--- config.mk ---
export PLATFORM = ihp-sg13g2
export DESIGN_NAME = mem_access_unit_flat
export DESIGN_NICKNAME = d
export VERILOG_FILES = /design/src/rtl/mem_access_unit_if.sv /design/src/rtl/mem_access_unit.sv /design/src/flat_wrapper.sv
export SDC_FILE = /design/constraint.sdc
export NUM_CORES = 1
export LEC_CHECK = 0
export ABC_AREA = 1
export BUFFER_PORTS_ARGS = -buffer_cell sg13g2_buf_2
export CORE_UTILIZATION = 55
export CTS_CLUSTER_DIAMETER = 30
export CTS_CLUSTER_SIZE = 5
export DETAILED_ROUTE_END_ITERATION = 12
export PLACE_DENSITY_LB_ADDON = 0.08
export SLEW_MARGIN = 20
export SYNTH_ARGS = -nofsm -noshare
export SYNTH_HDL_FRONTEND = slang
export SYNTH_SLANG_ARGS = --single-unit
--- constraint.sdc ---
create_clock -name clk -period 2 [get_ports clk]
set_clock_uncertainty 0.1 [all_clocks]
set_input_delay 0.1 -clock clk [delete_from_list [all_inputs] [get_ports clk]]
set_output_delay 0.1 -clock clk [all_outputs]
set_load 0.005 [all_outputs]
--- src/rtl/mem_access_unit_if.sv ---
// rtl/mem_access_unit_if.sv - memory-side request/acknowledge bus of mem_access_unit
interface mem_access_unit_if #(parameter int N = 32);
   logic         mem_req;
   logic         mem_we;
   logic [N-1:0] mem_addr;
   logic [N-1:0] mem_wdata;
   logic [3:0]   mem_be;
   logic         mem_ack;
   logic [N-1:0] mem_rdata;

   modport master (
      output mem_req, mem_we, mem_addr, mem_wdata, mem_be,
      input  mem_ack, mem_rdata
   );

   modport slave (
      input  mem_req, mem_we, mem_addr, mem_wdata, mem_be,
      output mem_ack, mem_rdata
   );
endinterface

--- src/rtl/mem_access_unit.sv ---
// rtl/mem_access_unit.sv - MEM-stage load/store unit: lane steering, alignment check, req/ack handshake
// Optional MEM_TIMEOUT_EN: abort WAIT after 255 cycles without mem_ack and pulse Timeout.
module mem_access_unit #(
   parameter int N = 32
) (
   input  logic         clk,
   input  logic         reset,
   input  logic         MemRead,
   input  logic         MemWrite,
   input  logic [1:0]   MemSize,
   input  logic         MemSigned,
   input  logic [N-1:0] Address,
   input  logic [N-1:0] Write_data,
   mem_access_unit_if.master mem,
   output logic [N-1:0] Read_data,
   output logic         Stall,
   output logic         Misaligned
`ifdef MEM_TIMEOUT_EN
   ,
   output logic         Timeout
`endif
);

   typedef enum logic [1:0] {IDLE, WAIT, DONE} state_t;

   state_t       state_q, state_d;
   logic         mem_req_q, mem_req_d;
   logic         mem_we_q, mem_we_d;
   logic [N-1:0] mem_addr_q, mem_addr_d;
   logic [N-1:0] mem_wdata_q, mem_wdata_d;
   logic [3:0]   mem_be_q, mem_be_d;
   logic [N-1:0] read_data_q, read_data_d;
   logic         misaligned_q, misaligned_d;
   logic [1:0]   lane_q, lane_d;
   logic [1:0]   size_q, size_d;
   logic         signed_q, signed_d;
   logic         is_load_q, is_load_d;
`ifdef MEM_TIMEOUT_EN
   logic [7:0]   cnt_q, cnt_d;
   logic         timeout_q, timeout_d;
`endif

   logic         access;
   logic         aligned;
   logic [3:0]   be_new;
   logic [N-1:0] wdata_new;

   function automatic logic [N-1:0] fmt_load(input logic [N-1:0] d, input logic [1:0] lane,
                                             input logic [1:0] size, input logic sgn);
      logic [7:0]  b;
      logic [15:0] h;
      case (lane)
         2'd0:    b = d[7:0];
         2'd1:    b = d[15:8];
         2'd2:    b = d[23:16];
         default: b = d[31:24];
      endcase
      h = lane[1] ? d[31:16] : d[15:0];
      case (size)
         2'b00:   fmt_load = sgn ? {{(N-8){b[7]}}, b} : {{(N-8){1'b0}}, b};
         2'b01:   fmt_load = sgn ? {{(N-16){h[15]}}, h} : {{(N-16){1'b0}}, h};
         default: fmt_load = d;
      endcase
   endfunction

   assign access  = MemRead | MemWrite;
   assign aligned = (MemSize == 2'b00) || (MemSize == 2'b01 && !Address[0]) ||
                    (Address[1:0] == 2'b00);

   always_comb begin
      case (MemSize)
         2'b00: begin
            be_new    = 4'b0001 << Address[1:0];
            wdata_new = {(N/8){Write_data[7:0]}};
         end
         2'b01: begin
            be_new    = Address[1] ? 4'b1100 : 4'b0011;
            wdata_new = {(N/16){Write_data[15:0]}};
         end
         default: begin
            be_new    = 4'b1111;
            wdata_new = Write_data;
         end
      endcase
   end

   always_comb begin
      state_d      = state_q;
      mem_req_d    = mem_req_q;
      mem_we_d     = mem_we_q;
      mem_addr_d   = mem_addr_q;
      mem_wdata_d  = mem_wdata_q;
      mem_be_d     = mem_be_q;
      read_data_d  = read_data_q;
      misaligned_d = 1'b0;
      lane_d       = lane_q;
      size_d       = size_q;
      signed_d     = signed_q;
      is_load_d    = is_load_q;
`ifdef MEM_TIMEOUT_EN
      cnt_d        = cnt_q;
      timeout_d    = 1'b0;
`endif
      case (state_q)
         IDLE: begin
            if (access) begin
               if (aligned) begin
                  mem_req_d   = 1'b1;
                  mem_we_d    = MemWrite;
                  mem_addr_d  = {Address[N-1:2], 2'b00};
                  mem_wdata_d = wdata_new;
                  mem_be_d    = be_new;
                  lane_d      = Address[1:0];
                  size_d      = MemSize;
                  signed_d    = MemSigned;
                  // a simultaneous MemRead is dropped: the store wins
                  is_load_d   = !MemWrite;
`ifdef MEM_TIMEOUT_EN
                  cnt_d       = 8'd0;
`endif
                  state_d     = WAIT;
               end else begin
                  misaligned_d = 1'b1;
                  read_data_d  = '0;
               end
            end
         end
         WAIT: begin
            if (mem.mem_ack) begin
               mem_req_d = 1'b0;
               if (is_load_q) read_data_d = fmt_load(mem.mem_rdata, lane_q, size_q, signed_q);
               state_d   = DONE;
            end
`ifdef MEM_TIMEOUT_EN
            else if (cnt_q == 8'd254) begin
               mem_req_d   = 1'b0;
               timeout_d   = 1'b1;
               read_data_d = '0;
               state_d     = DONE;
            end else begin
               cnt_d = cnt_q + 8'd1;
            end
`endif
         end
         DONE:    state_d = IDLE;
         default: state_d = IDLE;
      endcase
   end

   always_ff @(posedge clk or negedge reset) begin
      if (!reset) begin
         state_q      <= IDLE;
         mem_req_q    <= 1'b0;
         mem_we_q     <= 1'b0;
         mem_addr_q   <= '0;
         mem_wdata_q  <= '0;
         mem_be_q     <= 4'b0000;
         read_data_q  <= '0;
         misaligned_q <= 1'b0;
         lane_q       <= 2'b00;
         size_q       <= 2'b00;
         signed_q     <= 1'b0;
         is_load_q    <= 1'b0;
`ifdef MEM_TIMEOUT_EN
         cnt_q        <= 8'd0;
         timeout_q    <= 1'b0;
`endif
      end else begin
         state_q      <= state_d;
         mem_req_q    <= mem_req_d;
         mem_we_q     <= mem_we_d;
         mem_addr_q   <= mem_addr_d;
         mem_wdata_q  <= mem_wdata_d;
         mem_be_q     <= mem_be_d;
         read_data_q  <= read_data_d;
         misaligned_q <= misaligned_d;
         lane_q       <= lane_d;
         size_q       <= size_d;
         signed_q     <= signed_d;
         is_load_q    <= is_load_d;
`ifdef MEM_TIMEOUT_EN
         cnt_q        <= cnt_d;
         timeout_q    <= timeout_d;
`endif
      end
   end

   // reset gates Stall so a request held during reset does not freeze the pipeline
   assign Stall = reset && (((state_q == IDLE) && access && aligned) || (state_q == WAIT));

   assign mem.mem_req   = mem_req_q;
   assign mem.mem_we    = mem_we_q;
   assign mem.mem_addr  = mem_addr_q;
   assign mem.mem_wdata = mem_wdata_q;
   assign mem.mem_be    = mem_be_q;
   assign Read_data     = read_data_q;
   assign Misaligned    = misaligned_q;
`ifdef MEM_TIMEOUT_EN
   assign Timeout       = timeout_q;
`endif

endmodule

--- src/flat_wrapper.sv ---
// flat-port wrapper written by rule: the top's interface ports become plain ports
module mem_access_unit_flat 
#(
   parameter int N = 32
)
  (clk, reset, MemRead, MemWrite, MemSize, MemSigned, Address, Write_data, Read_data, Stall, Misaligned, mem_mem_req, mem_mem_we, mem_mem_addr, mem_mem_wdata, mem_mem_be, mem_mem_ack, mem_mem_rdata);
  mem_access_unit_if #(.N(N)) mem_i ();
  input  logic clk;
  input  logic reset;
  input  logic MemRead;
  input  logic MemWrite;
  input  logic [1:0] MemSize;
  input  logic MemSigned;
  input  logic [N-1:0] Address;
  input  logic [N-1:0] Write_data;
  output logic [N-1:0] Read_data;
  output logic Stall;
  output logic Misaligned;
  output wire logic [$bits(mem_i.mem_req)-1:0] mem_mem_req;
  output wire logic [$bits(mem_i.mem_we)-1:0] mem_mem_we;
  output wire logic [$bits(mem_i.mem_addr)-1:0] mem_mem_addr;
  output wire logic [$bits(mem_i.mem_wdata)-1:0] mem_mem_wdata;
  output wire logic [$bits(mem_i.mem_be)-1:0] mem_mem_be;
  input wire logic [$bits(mem_i.mem_ack)-1:0] mem_mem_ack;
  input wire logic [$bits(mem_i.mem_rdata)-1:0] mem_mem_rdata;
  assign mem_mem_req = mem_i.mem_req;
  assign mem_mem_we = mem_i.mem_we;
  assign mem_mem_addr = mem_i.mem_addr;
  assign mem_mem_wdata = mem_i.mem_wdata;
  assign mem_mem_be = mem_i.mem_be;
  assign mem_i.mem_ack = mem_mem_ack;
  assign mem_i.mem_rdata = mem_mem_rdata;
  mem_access_unit #(.N(N)) u_core (.clk(clk), .reset(reset), .MemRead(MemRead), .MemWrite(MemWrite), .MemSize(MemSize), .MemSigned(MemSigned), .Address(Address), .Write_data(Write_data), .mem(mem_i), .Read_data(Read_data), .Stall(Stall), .Misaligned(Misaligned));
endmodule
Word level (Yosys, flattened, before mapping)

Cells that the tools add are included.

Logic and storage cells: 67
Output and inout port bits: 104
Input bits: 104
Flip-flop bits (word level): 109

Reductions and logical operators: 19
Multiplexer cells: 24
Bitwise logic cells: 1
Shifts and indexed selects: 1
Equality and inequality tests: 10

Operator list:

| cell                                                 | number |
|---|---|
| two-way mux 32 bit                                   | 6 |
| case mux 32 bit (2 select lines)                     | 3 |
| case mux 8 bit (3 select lines)                      | 1 |
| two-way mux 16 bit                                   | 1 |
| zero test 2 bit                                      | 5 |
| equality test 2 x 1 -> 1 bit (second input constant) | 4 |
| case mux 4 bit (2 select lines)                      | 1 |
| two-way mux 1 bit                                    | 6 |
| two-way mux 2 bit                                    | 3 |
| != test 2 x 1 -> 1 bit (second input constant)       | 3 |
| AND reduction 3 bit                                  | 2 |
| AND reduction 5 bit                                  | 1 |
| logical AND 1 bit                                    | 4 |
| two-way mux 4 bit                                    | 1 |
| != test 2 bit (second input constant)                | 2 |
| case mux 2 bit (2 select lines)                      | 1 |
| AND reduction 4 bit                                  | 1 |
| left shift 1 x 2 -> 4 bit (first input constant)     | 1 |
| logical OR 1 bit                                     | 3 |
| equality test 2 bit (second input constant)          | 1 |
| zero test 1 bit                                      | 2 |
| case mux 1 bit (2 select lines)                      | 1 |
| nonzero test 2 bit                                   | 1 |
| bitwise OR 1 bit                                     | 1 |

Logic depth before layout (Yosys ltp)

Depth after elaboration: 7
Depth in mapped cells: 10
Mapped depth without buffers: 9

Worst setup path after synthesis

No wires, ideal clock.

Path kind: reg-to-reg
Start point: register u_core.lane_q[1]
End point: register u_core.read_data_q[10] (netlist: u_core.Read_data[10])
Setup slack: 0.921 ns
Arrival time: 0.863 ns
Library setup time: 0.117 ns
Required time: 1.783 ns
Cell stages (with the launch flop): 10
Buffers on the path: 2
Clock period less this slack: 1.079 ns
Path through: dfrbpq_1 buf_4 xor2_1 nand3_1 nand2_1 nand2_2 buf_2 nand2_1 nand2_1 nand2_1

Longest elaborated chain between the ends: 7
Elaborated cells between the ends (all ways): 11
Those cells by class: 2 x eq/ne; 8 x mux; 1 x reduce/logical

Ends and longest elaborated chain:

| item                                              | line                   | RTL |
|---|---|---|
| from (decl)                                       | mem_access_unit.sv:34  | `logic [1:0] lane_q, lane_d;` |
| from (signal assigned)                            | mem_access_unit.sv:177 | `lane_q <= lane_d;` |
| equality test 2 bit, or another cell as far along | mem_access_unit.sv:52  | `case (lane)` |
| case mux 8 bit (3 select lines)                   | mem_access_unit.sv:52  |  |
| two-way mux 32 bit                                | mem_access_unit.sv:60  | `2'b00: fmt_load = sgn ? {{(N-8){b[7]}}, b} : {{(N-8){1'b0}}, b};` |
| case mux 32 bit (2 select lines) *                | mem_access_unit.sv:59  | `case (size)` |
| two-way mux 32 bit *                              | mem_access_unit.sv:131 | `if (is_load_q) read_data_d = fmt_load(mem.mem_rdata, lane_q, size_q, signed_q);` |
| two-way mux 32 bit *                              | mem_access_unit.sv:129 | `if (mem.mem_ack) begin` |
| case mux 32 bit (2 select lines) *                | mem_access_unit.sv:104 | `case (state_q)` |
| to (signal assigned)                              | mem_access_unit.sv:175 | `read_data_q <= read_data_d;` |
| to (decl)                                         | mem_access_unit.sv:32  | `logic [N-1:0] read_data_q, read_data_d;` |

Every way passes the cells marked *; elsewhere a longest branch is shown, timed or not. The select of a mux whose other input is x is not followed.
A chain may end at the register's enable or synchronous reset.

Worst setup path after layout

Start point: register u_core.lane_q[1]
End point: register u_core.read_data_q[5] (netlist: u_core.Read_data[5])

Same word-level chain as after synthesis.

==> flow_summary.toml <==
[outcome]
outcome = "complete, but fails checks"
violations = "max-fanout violations"

[timing]
tns_ns = 0
hold_violations = 0
fin_hold_ws_ns = 0.0496
slew_viol_final = 0
fin_crit_sh_pct = 93.1
drv_fanout = 1
fmax_ghz = 0.537
slew_headroom_pct = 84.0
tightest_slew_ns = 0.400
period_minus_slack_ns = 1.86
rsz0062_at_grt = "no"
finalSetupViolations = 0

[place]
place_area_um2 = 11300
io_buffers = 205
place.gp.congestion = 0.578
dpl.hpwl_um = 17800

[power]
p_per_area_nw_per_um2 = 551
ir_worst_vdd_mv = 10.6
p_leak_nw = 323
p_total_mw = 7.47

[min_path]
hp-class = "primary input to register"
hold_start = "mem_mem_rdata[7]"
whs_path_depth = 5
whs_endpoint = "u_core.Read_data[7]"

[clocking]
path_clk_slew_ns = 0.04
cts_buffers = 17
clk_latency_ns = 0.34
htree_levels = 4
cts.sinks = 109
clockRootBuffer = "buf_4"
cts.path.max_buffers = 2
cts_tree = "built"

[setup_path]
ff2ff_setup_slack_ns = 0.14
worst-path-max-fanout = 8
path_cells = "buf_1, buf_1, buf_1, mux2_1, a22oi_1, nand2_1, dlygate4sd3_1, nand2_1, nand2_1"
crit_buf_inv = 4
r2r_cells = 9
worstReg2RegEnd = "u_core.Read_data[5]"
crit_path_end_kind = "register"
critPathKind = "register to register"
setup.worst_path.start = "u_core.lane_q[1]"
cp.arrival_ns = 1.99
cp_slowest_stage_delay_ns = 0.39
crit_family = "buffers and inverters"
cp.required_ns = 2.13
crit_path_top_delay_cell = "dlygate4sd3_1"
timing.rr.start = "u_core.lane_q[1]"
startpoint_type = "register"

[job]
drv_cap = 0

[grt]
grt_pass1_vias = 5464
grt_overflow_total = 0
antenna_found_initial = 0
grt_util_all_layers_pct = 12.6
grt_max_degree = 17
grt_pass1_wl_um = 38400

[floorplanning]
initial_core_util_pct = 56.1
core.rowCount = 34
core_um2 = 16700
ios = 208
die_width_um = 165
taps = 0
die_area_um2 = 27300
die_h_um = 165

[routing]
viasPerCell = 5.91
drt-total-wl_um = 25800
drc_errors = 0
drt_iter0_markers = 369
ant_nets = 0
dr.pass1.iters = 4
vias = 5435
wire_per_inst_um = 28.0

[layout]
final_common_cell = "buf_2"
fin_util_pct = 81.5
final_area_um2 = 13600
num_antenna_cells = 0
layout_common_cells = "buf_2, nand2_1, dlygate4sd3_1"
drive_above_1_share_pct = 25.0
area_growth_syn_to_layout_pct = 45.4
layout.nets = 1023

[synth]
synth_top_area_share_pct = 57.2
synth_top_cell_by_area = "dfrbpq_1"
ys_seq_elements = 109
synthCells = 551
ys.warnings.count = 1
synth_seq_area_share_pct = 57.2
synth_area_leaders = "dfrbpq_1, nand2_1, mux2_1, o21ai_1, nand3_1"
synthDistinctLibCells = 23
synth_area_um2 = 9340
syn_area_per_cell_um2 = 16.9
[cells by family (layout without fill, tap and decap cells)]
kind of cell              after synthesis  after routing  synth area share (%)
xor gates and xnor gates                1              1                 0.155
and+or+nand+nor                       248            248                  20.1
AOI/OAI and AO/OA                      95             95                  10.0
other                                   1              2                0.0777
muxes                                  37             37                  7.19
buffers and inverters                  60            428                  5.32
DFF                                   109            109                  57.2
[per-layer routing]
layer | track usage [%] | wire length [um] | vias to the layer above
Metal1 | - | - | 2647
Metal2 | 33.7 | 13600 | 2516
Metal3 | 17.5 | 10300 | 266
Metal4 | 1.20 | 1830 | 6
Metal5 | 0 | 15 | -
[flip-flops by register name, summed over array words and instances (netlist names)]
register and cells:
u_core.lane_q 2, u_core.is_load_q 1, u_core.mem.mem_req 1, u_core.mem.mem_addr 30, u_core.mem.mem_be 4, u_core.state_q 2
u_core.mem.mem_wdata 32, u_core.mem.mem_we 1, u_core.signed_q 1, u_core.Read_data 32, u_core.size_q 2, u_core.Misaligned 1
[worst reg2reg max path, delay by kind of cell, from the launching register on]
family | cells | stage delay (ns)
buffers and inverters | 4 | 0.98
DFF | 1 | 0.22
muxes | 1 | 0.22
and+or+nand+nor | 3 | 0.14
AOI/OAI and AO/OA | 1 | 0.09
[power breakdown]
| part | total (mW) | internal (mW) | switching, mW |
|---|---|---|---|
| combinational | 2.08 | 1.07 | 1.01 |
| clock | 1.14 | 0.609 | 0.535 |
| sequential | 4.25 | 3.96 | 0.295 |
[repair_timing]
action / CTS / global route
gates resized for setup: 0 / 0
setup buffers: 0 / 0
hold buffers: 111 / 1
endpoints found under the hold margin: 108 / 1
[synth_stat cells, drive strengths merged]
cell type,instances
xor2,1
a221oi,8
nor2,21
and2,1
nand2,190
buf,36
inv,24
a22oi,13
a21oi,24
nor2b,3
o21ai,50
tielo,1
nand2b,2
dfrbpq,109
nand3,31
mux2,37
[per-stage QoR]
stage               setup WS [ns]  std cells
CTS                         0.212        919
global route               0.0710        920
detailed placement          0.512        788
floorplan                   0.921        552
finish                      0.138        920
global placement            0.611        788
[worst max path at each step]
stage | cells after the start | endpoint
after floorplan | 9 | u_core.Read_data[10]
after global placement | 8 | u_core.mem.mem_addr[24]
after CTS | 9 | u_core.Read_data[5]
after detailed placement | 11 | u_core.Read_data[24]
final | 9 | u_core.Read_data[5]
after global routing | 9 | u_core.Read_data[5]
[area by class of cell]
type                            instances  area (um^2)
Clock buffer                           17          392
Clock inverter                          3         16.3
Fill cell                             614         3080
Inverter                               24          140
Multi-Input combinational cell        381         3490
Sequential cell                       109         5340
Tie cell                                2         14.5
Timing Repair Buffer                  384         4180
Note: power is estimated with default switching activity, not from simulation.
